The PDK used here is IHP SG13G2 with a modified .lib file: the timing, capacitance and power values were changed, while the .lef, .gds and wire RC files are unchanged. All results below are for the modified .lib, and differ from what the original PDK gives.

--- src/rtl/cycle_pkg.sv ---
// Shared definitions for the machine-cycle phase generator: phase numbers,
// controller states and the idle strobe pattern.
package cycle_pkg;

  localparam logic [3:0] PH_NONE = 4'd0;
  localparam logic [3:0] PH_T1   = 4'd1;
  localparam logic [3:0] PH_T2   = 4'd2;
  localparam logic [3:0] PH_T3   = 4'd3;
  localparam logic [3:0] PH_T4   = 4'd4;
  localparam logic [3:0] PH_T5   = 4'd5;
  localparam logic [3:0] PH_T6   = 4'd6;
  localparam logic [3:0] PH_T7   = 4'd7;
  localparam logic [3:0] PH_T8   = 4'd8;
  localparam logic [3:0] PH_T9   = 4'd9;
  localparam logic [3:0] PH_T10  = 4'd10;

  localparam logic [10:1] TN_IDLE = 10'h3FF;

  typedef enum logic [1:0] {CT_IDLE, CT_PHASE, CT_WAIT} ct_state_e;

  // Active-low one-cold strobe pattern for a phase; all high outside 1..10.
  function automatic logic [10:1] tn_decode(input logic [3:0] ph);
    logic [10:1] v;
    v = TN_IDLE;
    for (int k = 1; k <= 10; k++) begin
      if (ph == 4'(k)) v[k] = 1'b0;
    end
    return v;
  endfunction

endpackage

--- src/rtl/cycle_timer_phase_div.sv ---
// Terminal-count divider that sets the length of one phase; it can freeze on
// its terminal count to stretch the memory-wait phase.
module phase_div #(
  parameter int DIV = 4
) (
  input  logic clk,
  input  logic rst_n,
  input  logic en,
  input  logic hold,
  output logic tc,
  output logic tc_next
);

  localparam int W = (DIV > 1) ? $clog2(DIV) : 1;
  localparam logic [W-1:0] MAX = W'(DIV - 1);

  logic [W-1:0] cnt_q;
  logic [W-1:0] cnt_d;

  // NOTE: every always_comb output gets a default first, so no path leaves it unassigned and no latch is inferred.
  always_comb begin
    cnt_d = cnt_q;
    if (!en)
      cnt_d = '0;
    else if (!hold)
      cnt_d = (cnt_q == MAX) ? '0 : cnt_q + 1'b1;
  end

  // NOTE: sequential state uses non-blocking assignments only, so every flop samples pre-edge values.
  always_ff @(posedge clk or negedge rst_n) begin
    if (!rst_n) cnt_q <= '0;
    else        cnt_q <= cnt_d;
  end

  assign tc      = (cnt_q == MAX);
  assign tc_next = (cnt_d == MAX);

endmodule

--- src/rtl/cycle_timer.sv ---
// Ten-phase machine-cycle generator driving the active-low RAM strobes tn[10:1];
// supports continuous run, single step and a memory-wait stretch.
module cycle_timer
  import cycle_pkg::*;
#(
  parameter int PHASE_DIV  = 4,
  parameter int WAIT_PHASE = 6
) (
  input  logic        sys_clk,
  input  logic        resetn,
  input  logic        run,
  input  logic        step,
  input  logic        mem_wait,
  output logic [10:1] tn,
  output logic [3:0]  phase,
  output logic        busy,
  output logic        cycle_strobe,
  output logic        cycle_done,
  output logic [15:0] cyc_count
);

  ct_state_e   state_q, state_d;
  logic [3:0]  phase_q, phase_d;
  logic        step_pend_q, step_pend_d;
  logic [15:0] cyc_q;
  logic [10:1] tn_q;
  logic        busy_q, strobe_q, done_q;
  logic        start, cycle_end;
  logic        div_en, div_hold, div_tc, div_tc_next;
  logic        at_wait_phase;

  assign at_wait_phase = (phase_q == 4'(WAIT_PHASE));
  assign div_en        = (state_q != CT_IDLE);
  assign div_hold      = div_en && at_wait_phase && div_tc && mem_wait;

  phase_div #(.DIV(PHASE_DIV)) u_div (
    .clk     (sys_clk),
    .rst_n   (resetn),
    .en      (div_en),
    .hold    (div_hold),
    .tc      (div_tc),
    .tc_next (div_tc_next)
  );

  always_comb begin
    state_d     = state_q;
    phase_d     = phase_q;
    step_pend_d = step_pend_q;
    start       = 1'b0;
    cycle_end   = 1'b0;
    case (state_q)
      CT_IDLE: begin
        if (run || step) begin
          state_d     = CT_PHASE;
          phase_d     = PH_T1;
          step_pend_d = !run;   // run wins over a simultaneous step
          start       = 1'b1;
        end
      end
      CT_PHASE, CT_WAIT: begin
        if (div_tc) begin
          if (at_wait_phase && mem_wait) begin
            state_d = CT_WAIT;
          end else if (phase_q == PH_T10) begin
            cycle_end   = 1'b1;
            step_pend_d = 1'b0;
            if (step_pend_q || !run) begin
              state_d = CT_IDLE;
              phase_d = PH_NONE;
            end else begin
              state_d = CT_PHASE;
              phase_d = PH_T1;
              start   = 1'b1;
            end
          end else begin
            state_d = CT_PHASE;
            phase_d = phase_q + 4'd1;
          end
        end
      end
      default: begin
        state_d = CT_IDLE;
        phase_d = PH_NONE;
      end
    endcase
  end

  // Outputs are registered from next-state values so strobe edges align with phase changes.
  always_ff @(posedge sys_clk or negedge resetn) begin
    if (!resetn) begin
      state_q     <= CT_IDLE;
      phase_q     <= PH_NONE;
      step_pend_q <= 1'b0;
      cyc_q       <= '0;
      tn_q        <= TN_IDLE;
      busy_q      <= 1'b0;
      strobe_q    <= 1'b0;
      done_q      <= 1'b0;
    end else begin
      state_q     <= state_d;
      phase_q     <= phase_d;
      step_pend_q <= step_pend_d;
      tn_q        <= tn_decode(phase_d);
      busy_q      <= (phase_d != PH_NONE);
      strobe_q    <= start;
      done_q      <= (phase_d == PH_T10) && div_tc_next && (state_d == CT_PHASE);
      if (cycle_end) cyc_q <= cyc_q + 16'd1;
    end
  end

  assign tn           = tn_q;
  assign phase        = phase_q;
  assign busy         = busy_q;
  assign cycle_strobe = strobe_q;
  assign cycle_done   = done_q;
  assign cyc_count    = cyc_q;

endmodule

--- config.mk ---
export PLATFORM = ihp-sg13g2
export DESIGN_NAME = cycle_timer
export DESIGN_NICKNAME = d
export VERILOG_FILES = /design/src/rtl/cycle_pkg.sv /design/src/rtl/cycle_timer_phase_div.sv /design/src/rtl/cycle_timer.sv
export SDC_FILE = /design/constraint.sdc
export NUM_CORES = 1
export LEC_CHECK = 0
export ABC_AREA = 0
export BUFFER_PORTS_ARGS = -buffer_cell sg13g2_buf_2
export CAP_MARGIN = 0
export CORE_MARGIN = 35
export CORE_UTILIZATION = 58
export CTS_CLUSTER_SIZE = 5
export DETAILED_ROUTE_END_ITERATION = 16
export HOLD_SLACK_MARGIN = 0.1
export LIB_FILES = /design/modified/sg13g2_stdcell_typ_1p20V_25C.lib
export PLACE_DENSITY = 0.86
export SLEW_MARGIN = 40
export SYNTH_ARGS = -nofsm -noshare
export SYNTH_HDL_FRONTEND = slang
export SYNTH_SLANG_ARGS = --single-unit
--- constraint.sdc ---
create_clock -name sys_clk -period 2.6 [get_ports sys_clk]
set_input_delay 0.26 -clock sys_clk [delete_from_list [all_inputs] [get_ports sys_clk]]
set_output_delay 0.26 -clock sys_clk [all_outputs]
set_load 0.02 [all_outputs]
--- ihp-sg13g2_excerpts/config.mk ---
# From ihp-sg13g2/config.mk (excerpt)
# A value set with ?= is a default, which the design's own settings replace.
export DONT_USE_CELLS += \
sg13g2_lgcp_1 \
sg13g2_sighold \
sg13g2_slgcp_1 \
sg13g2_dfrbp_2
export MIN_ROUTING_LAYER    ?= Metal2
export MAX_ROUTING_LAYER    ?= Metal5
--- ihp-sg13g2_excerpts/tech.lef ---
# From ihp-sg13g2/lef/sg13g2_tech.lef (excerpt)
LAYER Metal2
  TYPE ROUTING ;
  DIRECTION VERTICAL ;
  PITCH 0.48 ;
  WIDTH 0.20 ;
END Metal2
LAYER Metal3
  TYPE ROUTING ;
  DIRECTION HORIZONTAL ;
  PITCH 0.42 ;
  WIDTH 0.20 ;
END Metal3
LAYER Metal4
  TYPE ROUTING ;
  DIRECTION VERTICAL ;
  PITCH 0.48 ;
  WIDTH 0.20 ;
END Metal4
LAYER Metal5
  TYPE ROUTING ;
  DIRECTION HORIZONTAL ;
  PITCH 0.42 ;
  WIDTH 0.20 ;
END Metal5
# From ihp-sg13g2/lef/sg13g2_stdcell.lef (excerpt)
SITE CoreSite
  CLASS CORE ;
  SIZE 0.48 BY 3.78 ;
END CoreSite
--- ihp-sg13g2_excerpts/setRC.tcl ---
# From ihp-sg13g2/setRC.tcl (excerpt)
# kohm/um and pF/um, for estimates until the routed wires are extracted.
set_layer_rc -layer Metal2 -resistance 2.53519E-03 -capacitance 1.69121E-04
set_layer_rc -layer Metal3 -resistance 1.54329E-03 -capacitance 1.82832E-04
set_layer_rc -layer Metal4 -resistance 6.31424E-04 -capacitance 1.66454E-04
set_layer_rc -layer Metal5 -resistance 6.84051E-04 -capacitance 8.57431E-05
set_wire_rc -signal -resistance 2.07259E-03 -capacitance 1.73072E-04
set_wire_rc -clock -resistance 2.48603E-03 -capacitance 1.44812E-04
--- ihp-sg13g2_excerpts/modified/cells.lib ---
/* modified .lib (not the original values) */
/* An excerpt, not the whole library; the values are the modified ones that the flow read. It holds,
   for a selection of cell families, the type with the most instances after synthesis of run 1. Some
   cells of the worst setup path after layout of run 1 are included. Delay tables are given for some
   arcs of that path, cut to the rows and columns near its slews and loads. Of an arc's conditions,
   only those that set its delay on the path are kept. The other tables are samples, cut to their
   first index points. Everything else is left out. */
/* /design/modified/sg13g2_stdcell_typ_1p20V_25C.lib (modified) */
library (sg13g2_stdcell_typ_1p20V_25C) {
  delay_model : table_lookup;
  capacitive_load_unit (1,pf);
  leakage_power_unit : "1pW";
  time_unit : "1ns";
  voltage_unit : "1V";
  nom_voltage : 1.2;
  power_lut_template (POWER_7x7ds1) {
    variable_1 : input_transition_time;
    variable_2 : total_output_net_capacitance;
  }
  lu_table_template (TIMING_DELAY_7x7ds1) {
    variable_1 : input_net_transition;
    variable_2 : total_output_net_capacitance;
  }
  power_lut_template (passive_POWER_7x1ds1) {
    variable_1 : input_transition_time;
  }
  cell (sg13g2_a21oi_1) {
    area : 9.072;
    cell_leakage_power : 172.86;
    pin (Y) {
      direction : "output";
      function : "!((A1*A2)+B1)";
      timing () {
        related_pin : "A1";
        timing_sense : negative_unate;
        timing_type : combinational;
        cell_rise (TIMING_DELAY_7x7ds1) {
          index_1 ("0.0186, 0.0966, 0.174");
          index_2 ("0.001, 0.0234");
          values ( \
            "0.0281461, 0.107222", \
            "0.0435887, 0.126697", \
            "0.052042, 0.143071" \
          );
        }
      }
    }
    pin (A1) {
      direction : "input";
      capacitance : 0.00301392;
    }
    pin (A2) {
      direction : "input";
      capacitance : 0.00304949;
    }
    pin (B1) {
      direction : "input";
      capacitance : 0.00287829;
    }
  }
  cell (sg13g2_and4_1) {
    area : 14.5152;
    cell_leakage_power : 267.36;
    pin (X) {
      direction : "output";
      function : "(A*B*C*D)";
      timing () {
        related_pin : "A";
        timing_sense : positive_unate;
        timing_type : combinational;
        cell_rise (TIMING_DELAY_7x7ds1) {
          index_1 ("0.0186, 0.0966, 0.174");
          index_2 ("0.001, 0.0234");
          values ( \
            "0.0933021, 0.161253", \
            "0.117965, 0.186479", \
            "0.138108, 0.207374" \
          );
        }
      }
    }
    pin (A) {
      direction : "input";
      capacitance : 0.00277263;
    }
    pin (B) {
      direction : "input";
      capacitance : 0.00292007;
    }
    pin (C) {
      direction : "input";
      capacitance : 0.00291469;
    }
    pin (D) {
      direction : "input";
      capacitance : 0.00292401;
    }
  }
  cell (sg13g2_buf_1) {
    area : 7.2576;
    pin (X) {
      direction : "output";
      function : "A";
      timing () {
        related_pin : "A";
        timing_sense : positive_unate;
        timing_type : combinational;
        cell_rise (TIMING_DELAY_7x7ds1) {
          index_1 ("0.0966, 0.174");
          index_2 ("0.0234, 0.039");
          values ( \
            "0.122367, 0.158157", \
            "0.140039, 0.175761" \
          );
        }
      }
    }
    pin (A) {
      direction : "input";
      capacitance : 0.00215022;
    }
  }
  cell (sg13g2_buf_2) {
    area : 9.072;
    cell_leakage_power : 246.901;
    pin (X) {
      direction : "output";
      function : "A";
    }
    pin (A) {
      direction : "input";
      capacitance : 0.0024883;
    }
  }
  cell (sg13g2_dfrbpq_1) {
    area : 48.9888;
    cell_leakage_power : 964.875;
    pin (Q) {
      direction : "output";
      function : "IQ";
      timing () {
        related_pin : "CLK";
        timing_sense : non_unate;
        timing_type : rising_edge;
        cell_rise (TIMING_DELAY_7x7ds1) {
          index_1 ("0.0186, 0.0966");
          index_2 ("0.0234, 0.039, 0.0648");
          values ( \
            "0.146227, 0.174816, 0.22225", \
            "0.171403, 0.200068, 0.247266" \
          );
        }
      }
    }
    pin (CLK) {
      direction : "input";
      capacitance : 0.00221574;
      internal_power () {
        rise_power (passive_POWER_7x1ds1) {
          index_1 ("0.0186, 0.0966");
          values ( \
            "0.0119305, 0.0115133" \
          );
        }
      }
    }
    pin (D) {
      direction : "input";
      capacitance : 0.0011357;
    }
    pin (RESET_B) {
      direction : "input";
      capacitance : 0.00406933;
    }
    ff (IQ,IQN) {
      clear : "RESET_B'";
      clocked_on : "CLK";
      next_state : "D";
    }
  }
  cell (sg13g2_inv_1) {
    area : 5.4432;
    cell_leakage_power : 73.0837;
    pin (Y) {
      direction : "output";
      function : "!(A)";
      timing () {
        related_pin : "A";
        timing_sense : negative_unate;
        timing_type : combinational;
        cell_rise (TIMING_DELAY_7x7ds1) {
          index_1 ("0.0186, 0.0966");
          index_2 ("0.001, 0.0234");
          values ( \
            "0.0117219, 0.0483912", \
            "0.022705, 0.072606" \
          );
        }
      }
      internal_power () {
        related_pin : "A";
        rise_power (POWER_7x7ds1) {
          index_1 ("0.0186, 0.0966, 0.174");
          index_2 ("0.001, 0.0234");
          values ( \
            "0.00156392, 0.00201111", \
            "0.00156346, 0.00176218", \
            "0.00175244, 0.0017048" \
          );
        }
      }
    }
    pin (A) {
      direction : "input";
      capacitance : 0.00344094;
    }
  }
  cell (sg13g2_nand4_1) {
    area : 10.8864;
    cell_leakage_power : 222.519;
    pin (Y) {
      direction : "output";
      function : "!(A*B*C*D)";
      timing () {
        related_pin : "B";
        timing_sense : negative_unate;
        timing_type : combinational;
        cell_fall (TIMING_DELAY_7x7ds1) {
          index_1 ("0.0966, 0.174");
          index_2 ("0.001, 0.0234, 0.039");
          values ( \
            "0.086423, 0.25029, 0.359702", \
            "0.102827, 0.27732, 0.387535" \
          );
        }
      }
    }
    pin (A) {
      direction : "input";
      capacitance : 0.00258393;
    }
    pin (B) {
      direction : "input";
      capacitance : 0.00270931;
    }
    pin (C) {
      direction : "input";
      capacitance : 0.00272616;
    }
    pin (D) {
      direction : "input";
      capacitance : 0.00269941;
    }
  }
  cell (sg13g2_nor2_2) {
    area : 10.8864;
    pin (Y) {
      direction : "output";
      function : "!(A+B)";
      timing () {
        related_pin : "B";
        timing_sense : negative_unate;
        timing_type : combinational;
        cell_rise (TIMING_DELAY_7x7ds1) {
          index_1 ("0.0966, 0.174, 0.3294, 0.6408");
          index_2 ("0.001, 0.0234, 0.039");
          values ( \
            "0.0366253, 0.0946018, 0.127747", \
            "0.0441237, 0.114745, 0.150822", \
            "0.0545226, 0.145548, 0.189348", \
            "0.0681757, 0.189229, 0.246316" \
          );
        }
      }
    }
    pin (A) {
      direction : "input";
      capacitance : 0.00603545;
    }
    pin (B) {
      direction : "input";
      capacitance : 0.00582849;
    }
  }
  cell (sg13g2_nor4_1) {
    area : 10.8864;
    cell_leakage_power : 246.412;
    pin (Y) {
      direction : "output";
      function : "!(A+B+C+D)";
    }
    pin (A) {
      direction : "input";
      capacitance : 0.00310622;
    }
    pin (B) {
      direction : "input";
      capacitance : 0.00312312;
    }
    pin (C) {
      direction : "input";
      capacitance : 0.00309122;
    }
    pin (D) {
      direction : "input";
      capacitance : 0.00294589;
    }
  }
  cell (sg13g2_o21ai_1) {
    area : 9.072;
    cell_leakage_power : 176.03;
    pin (Y) {
      direction : "output";
      function : "!((A1+A2)*B1)";
      timing () {
        related_pin : "A1";
        timing_sense : negative_unate;
        timing_type : combinational;
        cell_rise (TIMING_DELAY_7x7ds1) {
          index_1 ("0.0186, 0.0966");
          index_2 ("0.001, 0.0234, 0.039");
          values ( \
            "0.0441154, 0.147594, 0.218449", \
            "0.0629299, 0.168981, 0.240024" \
          );
        }
      }
    }
    pin (A1) {
      direction : "input";
      capacitance : 0.00374242;
    }
    pin (A2) {
      direction : "input";
      capacitance : 0.00370807;
    }
    pin (B1) {
      direction : "input";
      capacitance : 0.00356269;
    }
  }
  cell (sg13g2_or3_1) {
    area : 12.7008;
    cell_leakage_power : 185.323;
    pin (X) {
      direction : "output";
      function : "(A+B+C)";
      timing () {
        related_pin : "A";
        timing_sense : positive_unate;
        timing_type : combinational;
        cell_rise (TIMING_DELAY_7x7ds1) {
          index_1 ("0.0186, 0.0966, 0.174");
          index_2 ("0.001, 0.0234, 0.039");
          values ( \
            "0.045835, 0.0938599, 0.124894", \
            "0.0748638, 0.123169, 0.154174", \
            "0.0945997, 0.14368, 0.174659" \
          );
        }
      }
    }
    pin (A) {
      direction : "input";
      capacitance : 0.00306119;
    }
    pin (B) {
      direction : "input";
      capacitance : 0.0029826;
    }
    pin (C) {
      direction : "input";
      capacitance : 0.00283563;
    }
  }
  cell (sg13g2_xnor2_1) {
    area : 14.5152;
    cell_leakage_power : 395.377;
    pin (Y) {
      direction : "output";
      function : "!(A^B)";
      timing () {
        related_pin : "B";
        timing_sense : positive_unate;
        timing_type : combinational;
        when : "A";
        cell_fall (TIMING_DELAY_7x7ds1) {
          index_1 ("0.0966, 0.174");
          index_2 ("0.001, 0.0234");
          values ( \
            "0.0665331, 0.126477", \
            "0.0798387, 0.140524" \
          );
        }
      }
      internal_power () {
        related_pin : "B";
        rise_power (POWER_7x7ds1) {
          index_1 ("0.0186, 0.0966");
          index_2 ("0.001, 0.0234, 0.039");
          values ( \
            "0.00811375, 0.00808003, 0.00789595", \
            "0.00776982, 0.00793062, 0.00789155" \
          );
        }
      }
    }
    pin (A) {
      direction : "input";
      capacitance : 0.00477852;
    }
    pin (B) {
      direction : "input";
      capacitance : 0.00432506;
    }
  }
}
Results with the modified .lib:
# The excerpt's cells in the synthesized netlist of run 1

Cells by type:

| cell                          | number | total area (um2) |
|---|---|---|
| dfrbpq_1                      | 38     | 1861.6 |
| inv_1                         | 18     | 98.0 |
| xnor2_1                       | 15     | 217.7 |
| nand4_1                       | 8      | 87.1 |
| o21ai_1                       | 8      | 72.6 |
| and4_1                        | 6      | 87.1 |
| nor4_1                        | 6      | 65.3 |
| a21oi_1                       | 4      | 36.3 |
| buf_2                         | 3      | 27.2 |
| or3_1                         | 1      | 12.7 |
| nor2_2                        | 1      | 10.9 |
| types not in the excerpt (18) | 57     | 582.4 |
| all cells                     | 165    | 3158.8 |

# Slew, load and delay along the final worst setup path of run 1

With extracted wires. A load is pins plus wire; the timer also models wire resistance, so a delay can differ from the table's value at that load.

Path kind: register to register
Launch clock arrival: 0.1709 ns

Arcs:

| cell     | arc      | transitions  | wire delay to the input (ns) | input slew (ns) | fanout | load capacitance (pF) | arc delay (ns) |
|---|---|---|---|---|---|---|---|
| dfrbpq_1 | CLK -> Q | rise -> rise | 0.0000                       | 0.0321          | 6      | 0.0270                | 0.1572 |
| xor2_1   | A -> X   | rise -> rise | 0.0001                       | 0.0761          | 4      | 0.0163                | 0.1216 |
| nand4_1  | D -> Y   | rise -> fall | 0.0001                       | 0.1015          | 4      | 0.0252                | 0.2717 |
| nor2_2   | B -> Y   | fall -> rise | 0.0003                       | 0.2653          | 5      | 0.0211                | 0.1241 |
| buf_1    | A -> X   | rise -> rise | 0.0003                       | 0.1060          | 7      | 0.0284                | 0.1358 |
| nand4_1  | B -> Y   | rise -> fall | 0.0004                       | 0.1000          | 1      | 0.0063                | 0.1262 |
| xnor2_1  | B -> Y   | fall -> fall | 0.0000                       | 0.0973          | 1      | 0.0030                | 0.0720 |

Arrival: 1.1808 ns
Data required time: 2.6930 ns
Setup slack: 1.5122 ns

Results with the modified .lib:
==> impl_metrics.ini, run 1 <==
[outcome]
status = finished clean

[drt]
dr_wl_metal4_um = 90
first_iter_violations = 56
wl_um = 5950
wirelength_metal2_um = 3160
via_per_inst = 6.00
wl_per_cell_um = 27.2
firstDrtPassIters = 4
vias = 1315
antenna_left = 0
drc = 0
wl_metal3_um = 2700

[synthesis]
syn_area_per_cell_um2 = 19.1
synthXorXnorAreaFrac = 0.0827
synth.area.mux_share = 0
netlist_instances = 165
ys_ff_latch = 38
synth_comb_area_leader = simple AND/OR/NAND/NOR gates
synthSimpleGateAreaFrac = 0.221
synth_compound_area_frac = 0.0597
ys_seq_area_frac = 0.589
synthFlopType = dfrbpq_1
syn-num-nets = 170
syn_area_um2 = 3160
yosysUniqueCellTypes = 29
yosysWarnings = 1

[clock_network]
postCtsSetupBuffers = 0
cts_resized = 0
ctsHoldBuffers = 0
clk_path_buf_depth = 2
cts_max_level = 3
clock-root-buffer = buf_4
cts-buffers-inserted = 9
clk_pin_slew_worst_paths_ns = 0.03
clk_latency_ns = 0.17
cts.sinks = 38
tritoncts = built

[finish]
drive_above_1_share = 0.247
final_util = 0.733
mostFrequentLayoutCell = buf_2
layout.nets = 224
syn_to_final_growth_pct = 16.0
stdcell_count = 219
antenna_cells = 0
mostFrequentLayoutCells = buf_2, dfrbpq_1, inv_1

[setup_path]
worstPathRequired_ns = 2.69
crit_type = reg -> reg
cp-start-kind = flop
cp.arrival_ns = 1.18
cp_max_fo = 7
crit_path_end_kind = flop

[power_and_ir_drop]
power_density_nw_per_um2 = 452
leakage_nw = 176
peakVddDrop_mv = 2.44

[worst_hold_path]
min_path_type = reg -> reg

[placement]
gp_congestion = 0.514
dp.cells = 208
dp_hpwl_um = 4820
port_buffers = 37

[die]
ios = 38
die_area_um2 = 20700
initial_core_util = 0.632
die_x_um = 144
die_h_um = 144
rows = 18
taps = 0
fp.coreArea_um2 = 5000

[global_routing]
grt_max_degree = 9
antenna_found_initial = 0
grt_pass1_vias = 1287
gr-total-overflow = 0
grt_pass1_wl_um = 8710
track_usage = 0.0393

[sta]
hold_viol_final = 0
setup_viol_count_final = 0
fin_crit_sh = 0.418
hold-worst-slack_ns = 0.177
finalSetupTns_ns = 0
rsz0062_at_grt = no
drv_fanout = 0
max_slew_margin = 0.894
slew_viol_final = 0
tightest_slew_ns = 0.265
fin_skew_ns = 0.00440
max_freq_mhz = 919
period_needed_ns = 1.09

[job]
max_cap_violations = 0
[synth_stat cells (2+ instances only)]
cell      count  area (um^2)
nor3_1        6         54.4
nor2_1        6         43.5
nor2b_2       2         25.4
and4_1        6         87.1
nor2b_1       3         27.2
inv_1        18         98.0
xnor2_1      15          218
nand2_1       8         58.1
a221oi_1      2         29.0
a21o_1        2         25.4
nand4_1       8         87.1
dfrbpq_1     38         1860
a21oi_1       4         36.3
xor2_1        3         43.5
nor4_1        6         65.3
o21ai_1       8         72.6
nand3_1       8         72.6
and3_1        3         38.1
and2_1        5         45.4
buf_2         3         27.2
nand3b_1      2         25.4
nand2b_1      2         18.1
[worst paths after layout]
check                               from             to  slack, ns  cells after the start
setup / recovery              state_q[0]  cyc_count[15]       1.51                      6
hold / removal             cyc_count[15]  cyc_count[15]       0.18                      1
setup reg to reg              state_q[0]  cyc_count[15]       1.51                      6
hold reg to reg            cyc_count[15]  cyc_count[15]       0.18                      1
max in group asynchronous         resetn   cyc_count[7]       1.97                      3
min in group asynchronous         resetn  cyc_count[13]       0.24                      1
[report_power, final]
part | internal (W) | switching, W
Sequential | 0.000999 | 0.0000573
Combinational | 0.000124 | 0.000208
Clock | 0.000158 | 0.000111
Total | 0.00128 | 0.000377
[worst max-delay path, stage by stage (launching register included)]
cell	delay (ns)
dfrbpq_1	0.16
xor2_1	0.12
nand4_1	0.27
nor2_2	0.12
buf_1	0.14
nand4_1	0.13
xnor2_1	0.07
[final cells by class]
cell class / instances / area (um^2)
Multi-Input combinational cell: 105 / 1150
Fill cell: 217 / 1330
Inverter: 18 / 98.0
Sequential cell: 38 / 1860
Timing Repair Buffer: 47 / 408
Clock buffer: 11 / 149
[through the flow]
| stage | cell area, um^2 | worst slack [ns] | total power (W) |
|---|---|---|---|
| floorplan | 3160 | 1.73 | 0.00128 |
| global placement | 3520 | 1.60 | 0.00138 |
| detailed placement | 3520 | 1.52 | 0.00140 |
| CTS | 3670 | 1.52 | 0.00167 |
| global route | 3670 | 1.43 | 0.00173 |
| finish | 3670 | 1.51 | 0.00166 |
[per-layer routing]
layer   track usage  part of all wire  up-vias
Metal4            0             0.015        0
Metal5            0                 0        -
Metal2       0.0930              0.53      579
Metal1            -                 -      709
Metal3       0.0667              0.45       27
[registers in the layout, indices dropped and copies added (netlist names)]
register      count
cyc_count        16
tn               10
cycle_strobe      1
step_pend_q       1
cycle_done        1
busy              1
u_div.cnt_q       2
phase             4
state_q           2
[cell families after synthesis]
| kind of cell | count (synthesis) |
|---|---|
| buffers and inverters | 22 |
| XOR/XNOR | 18 |
| AO/OA/AOI/OAI | 18 |
| flip-flops | 38 |
| AND/OR/NAND/NOR | 69 |
Note: power is estimated with default switching activity, not from simulation.
==> run 2: changes to the inputs <==
CORE_UTILIZATION = 49   (was 58)
PLACE_DENSITY = 0.77   (was 0.86)
clock period = 1 ns   (was 2.6 ns; I/O delays follow)
Results with the modified .lib:
==> run 2 against run 1 <==
Effect of this change: register-to-register slack lost 1.4 ns; die area grew 9.2%; flip-flop and latch count is the same; total power grew to 2.6 times the previous value; fmax grew 21%; hold slack lost 0.060 ns; clock skew shrank 0.0022 ns; critical path type unchanged; critical endpoint is now tn[4]; highest routed layer unchanged.
==> impl_metrics.ini, run 2 (synthesized netlist as in run 1, its figures left out) <==
[job]
max_cap_violations = 0

[sta]
finalSetupTns_ns = 0
setup_viol_count_final = 0
fin_skew_ns = 0.00224
hold_viol_final = 0
fin_crit_sh = 0.896
max_freq_mhz = 1120
period_needed_ns = 0.896
max_slew_margin = 0.911
drv_fanout = 0
rsz0062_at_grt = no
timing.final.ws_setup_ns = 0.104
hold-worst-slack_ns = 0.118
slew_viol_final = 0
tightest_slew_ns = 0.223

[clock_network]
clock-root-buffer = buf_4
cts_max_level = 3
clk_latency_ns = 0.17
tritoncts = built
cts-buffers-inserted = 9
clk_path_buf_depth = 2
clk_pin_slew_worst_paths_ns = 0.03
cts.sinks = 38

[worst_hold_path]
worstHoldEndpoint = cycle_strobe
min_path_type = in -> reg
min_from = run
whs_path_depth = 3

[setup_path]
worstPathRequired_ns = 1.09
r2r-start = phase[1]
cp-start-kind = flop
reg2reg_to = tn[4]
cp_max_fo = 6
cp.arrival_ns = 0.98
ff2ff_path_depth = 6
crit_path_end_kind = flop
crit_type = reg -> reg
rrSetupSlack_ns = 0.10

[die]
fp.coreArea_um2 = 6060
initial_core_util = 0.521
die_area_um2 = 22600
taps = 0
ios = 38
rows = 20
die_x_um = 150
die_h_um = 150

[finish]
drive_above_1_share = 0.250
layout.nets = 233
syn_to_final_growth_pct = 19.1
antenna_cells = 0
largest_reg_flops = 16
mostFrequentLayoutCells = buf_2, dfrbpq_1, inv_1
mostFrequentLayoutCell = buf_2
stdcell_count = 228
n_fill_cell = 323

[drt]
dr_wl_metal4_um = 70
wl_um = 6020
firstDrtPassIters = 4
drc = 0
via_per_inst = 6.02
wirelength_metal2_um = 3100
wl_metal3_um = 2850
antenna_left = 0
first_iter_violations = 62
vias = 1372
wl_per_cell_um = 26.4

[outcome]
status = finished clean

[placement]
pre_cts_ws_ns = 0.0775
dp.cells = 211
dp_hpwl_um = 4830
port_buffers = 37
gp_congestion = 0.544

[power_and_ir_drop]
leakage_nw = 263
peakVddDrop_mv = 8.89
power_density_nw_per_um2 = 1160

[global_routing]
grt_max_degree = 9
grt_pass1_vias = 1366
track_usage = 0.0364
gr-total-overflow = 0
grt_pass1_wl_um = 8810
antenna_found_initial = 0
==> run 2: worst max path at each step <==
stage | startpoint | to | cells past startpoint
finish | phase[1] | tn[4] | 6
global route | u_div.cnt_q[1] | cyc_count[12] | 7
CTS | state_q[1] | cyc_count[12] | 7
detailed placement | state_q[1] | cyc_count[12] | 7
global placement | state_q[1] | cyc_count[12] | 7
floorplan | phase[3] | cyc_count[12] | 6
==> run 2: final cells by class <==
type / instances / area, um^2 / share of cell area
Sequential cell: 38 / 1860 / 0.495
Multi-Input combinational cell: 105 / 1160 / 0.308
Timing Repair Buffer: 56 / 495 / 0.132
Clock buffer: 11 / 149 / 0.0395
Inverter: 18 / 98.0 / 0.0260
==> run 2: stage by stage <==
| stage | power [W] | instance area, um^2 | util |
|---|---|---|---|
| 6_report | 0.00435 | 3760 | 0.621 |
| 5_1_grt | 0.00455 | 3760 | 0.621 |
| 4_1_cts | 0.00437 | 3720 | 0.614 |
| 3_5_place_dp | 0.00366 | 3540 | 0.584 |
| 3_3_place_gp | 0.00361 | 3540 | 0.584 |
| 2_1_floorplan | 0.00332 | 3160 | - |
==> run 2: where the power goes <==
group / internal (W) / switching (W) / total, W
clock network: 0.000411 / 0.000294 / 0.000705
logic: 0.000346 / 0.000554 / 0.000900
registers: 0.00260 / 0.000148 / 0.00275
==> run 2: critical path, cell delays in order, from the launching register on <==
cell      delay, ns
dfrbpq_1       0.15
nor2b_2        0.10
and4_1         0.17
nand3b_1       0.10
nand2_1        0.08
buf_1          0.11
nor4_1         0.10
==> run 2: per-layer routing <==
metal	share of wire	track usage
Metal2	0.52	0.0837
Metal3	0.47	0.0638
Metal4	0.012	0
Metal5	0	0
==> run 2: what timing repair did <==
item / 4_1_cts / 5_1_grt
endpoints found under the setup margin: 0 / 1
hold buffers: 2 / 0
setup buffers: 0 / 4
endpoints found under the hold margin: 4 / 0
resized for setup: 0 / 1
==> run 3: changes to the inputs <==
--- a/config.mk
+++ b/config.mk
@@ -7,3 +7,3 @@
 export LEC_CHECK = 0
-export ABC_AREA = 0
+export ABC_AREA = 1
 export BUFFER_PORTS_ARGS = -buffer_cell sg13g2_buf_2
@@ -11,3 +11,3 @@
 export CORE_MARGIN = 35
-export CORE_UTILIZATION = 49
+export CORE_UTILIZATION = 48
 export CTS_CLUSTER_SIZE = 5
@@ -16,3 +16,3 @@
 export LIB_FILES = /design/modified/sg13g2_stdcell_typ_1p20V_25C.lib
-export PLACE_DENSITY = 0.77
+export PLACE_DENSITY = 0.74
 export SLEW_MARGIN = 40
--- a/constraint.sdc
+++ b/constraint.sdc
@@ -3,2 +3,2 @@
 set_output_delay 0.1 -clock sys_clk [all_outputs]
-set_load 0.02 [all_outputs]
+set_load 0.05 [all_outputs]
Results with the modified .lib:
==> run 3 against run 2 <==
Effect of this change: synthesized cell count rose by 9.1%; core utilization is 1.6 points higher; clock-buffer cell count grew 4; flip-flop and latch count is the same; area after synthesis decreased by 4.0%.
==> impl_metrics.ini, run 3 <==
[outcome]
status = finished clean

[worst_hold_path]
min_path_type = in -> reg
whs_path_depth = 5

[drt]
vias = 1282
first_iter_violations = 44
firstDrtPassIters = 4
via_per_inst = 4.95
wl_per_cell_um = 21.9
antenna_left = 0
drc = 0
wl_um = 5680

[die]
initial_core_util = 0.507
die_area_um2 = 22400
fp.coreArea_um2 = 5990
die_h_um = 150
rows = 20
die_x_um = 150
ios = 38
taps = 0

[sta]
period_needed_ns = 0.960
rsz0062_at_grt = yes
fin_skew_ns = 0.00497
max_slew_margin = 0.939
slew_viol_final = 0
finalSetupTns_ns = 0
hold_viol_final = 0
drv_fanout = 0
timing.final.ws_setup_ns = 0.0399
tightest_slew_ns = 0.154
setup_viol_count_final = 0
fin_crit_sh = 0.960
max_freq_mhz = 1040

[setup_path]
cpPeakStageDelay_ns = 0.14
worstPathRequired_ns = 1.09
ff2ff_path_depth = 10
path_buf_inv = 1
reg2reg_to = cyc_count[15]
rrSetupSlack_ns = 0.04
crit_path_end_kind = flop
cp-start-kind = flop
crit_chain = nand2_2 > nor2_2 > nand3_1 > nor2_2 > nand3_1 > nor3_2 > nand3_1 > buf_4 > nor3_2 > xnor2_1
path_delay_family = simple AND/OR/NAND/NOR gates
crit_path_frequent_cell = nand3_1
path_depth = 10
cp_max_fo = 6
critPathCapture = cyc_count[15]
crit_type = reg -> reg
crit_slowest_cell = dfrbpq_2
crit_start = phase[1]
r2r-start = phase[1]
cp.arrival_ns = 1.05

[finish]
drive_above_1_share = 0.263
design_area_um2 = 3810
mostFrequentLayoutCell = buf_2
final_util = 0.637
largest_reg_flops = 16
mostFrequentLayoutCells = buf_2, inv_1, dfrbpq_1
syn_to_final_growth_pct = 25.7
antenna_cells = 0
n_fill_cell = 315
layout.nets = 260

[synthesis]
ys_top_cells_by_count = inv_1, dfrbpq_1, nor2_1
yosysUniqueCellTypes = 21
ys_seq_area_frac = 0.614
synth_top_area_share = 0.614
synthFlopType = dfrbpq_1
syn-num-nets = 185
synth_area_leaders = dfrbpq_1, inv_1, nor2_1
yosysTopAreaCell = dfrbpq_1
synthMostInstantiatedCell = inv_1
netlist_instances = 180
yosysWarnings = 1
syn_area_um2 = 3030
ys_ff_latch = 38
syn_area_per_cell_um2 = 16.9

[global_routing]
grt_use_metal4 = 0
grtUsagemetal2 = 0.0834
grt_max_degree = 9
top_usage_layer = Metal2
gr-total-overflow = 0
grt_pass1_vias = 1269
antenna_found_initial = 0
track_usage = 0.0333
globalRoutemetal3Util = 0.0528
grt_pass1_wl_um = 8090

[clock_network]
clk_path_buf_depth = 2
cts_max_level = 3
cts.sinks = 38
tritoncts = built
cts-buffers-inserted = 9
clock-root-buffer = buf_4
clk_latency_ns = 0.17
clk_pin_slew_worst_paths_ns = 0.03

[placement]
gp_congestion = 0.501
port_buffers = 37
dp_hpwl_um = 4240
pre_cts_ws_ns = 0.00175
dpl-instance-area_um2 = 3470

[power_and_ir_drop]
peakVddDrop_mv = 9.60
power_density_nw_per_um2 = 1160
leakage_nw = 253

[job]
max_cap_violations = 0
run 3: changes by cell type in the layout (fill, tap and decap cells not counted), moves of 6 or more:
cell and change:
inv_1 +23, nand2_1 +8, and4_1 -6, o21ai_1 -6, nor2_1 +24, buf_1 +10, nand4_1 -8
run 3: per-stage QoR:
step / hold WS [ns] / total power, W / std cells
floorplan: 0.147 / 0.00332 / 180
global placement: 0.177 / 0.00363 / 229
detailed placement: 0.179 / 0.00364 / 229
CTS: 0.135 / 0.00442 / 247
global route: 0.137 / 0.00461 / 259
finish: 0.138 / 0.00443 / 259
run 3: metal layers:
metal / wire length (um) / share of wire / up-vias
Metal5: 0 / 0 / -
Metal4: 45 / 0.0079 / 0
Metal3: 2270 / 0.40 / 15
Metal2: 3370 / 0.59 / 544
Metal1: - / - / 723
run 3: worst register-to-register path: cells and delay by family (launching register included):
family / cells / stage delay (ns)
xor+xnor: 1 / 0.06
buf+inv: 1 / 0.08
flops: 1 / 0.14
simple gates: 8 / 0.62
run 3: what timing repair did:
item	CTS	global route
setup endpoints to repair	2	4
pin swaps	1	4
resized for setup	0	6
endpoints found under the hold margin	6	0
hold buffers	2	0
setup buffers	1	12
run 3: kinds of logic after synthesis:
| group | synth area share |
|---|---|
| buffers and inverters | 0.0778 |
| AND/OR/NAND/NOR | 0.182 |
| AO/OA/AOI/OAI | 0.0502 |
| flip-flops | 0.614 |
| XOR/XNOR | 0.0766 |
run 3: layout make-up:
type	instances	area, um^2	share of cell area
repair buffers	64	562	0.147
clock buffers	15	178	0.0466
inverters	43	241	0.0633
multi-input cells	99	962	0.252
flip-flops and latches	38	1870	0.490
run 3: worst min path at each step:
stage	slack (ns)	to	start
after floorplan	0.15	step_pend_q	run
after global placement	0.18	cyc_count[0]	cyc_count[0]
after detailed placement	0.18	cyc_count[11]	cyc_count[11]
after CTS	0.14	u_div.cnt_q[0]	mem_wait
after global routing	0.14	u_div.cnt_q[0]	mem_wait
final	0.14	u_div.cnt_q[0]	mem_wait
run 3: power breakdown:
group          total, W  switching [W]  internal (W)
clock          0.000778       0.000315      0.000462
sequential      0.00266      0.0000739       0.00258
combinational  0.000996       0.000683      0.000314
total           0.00443        0.00107       0.00336
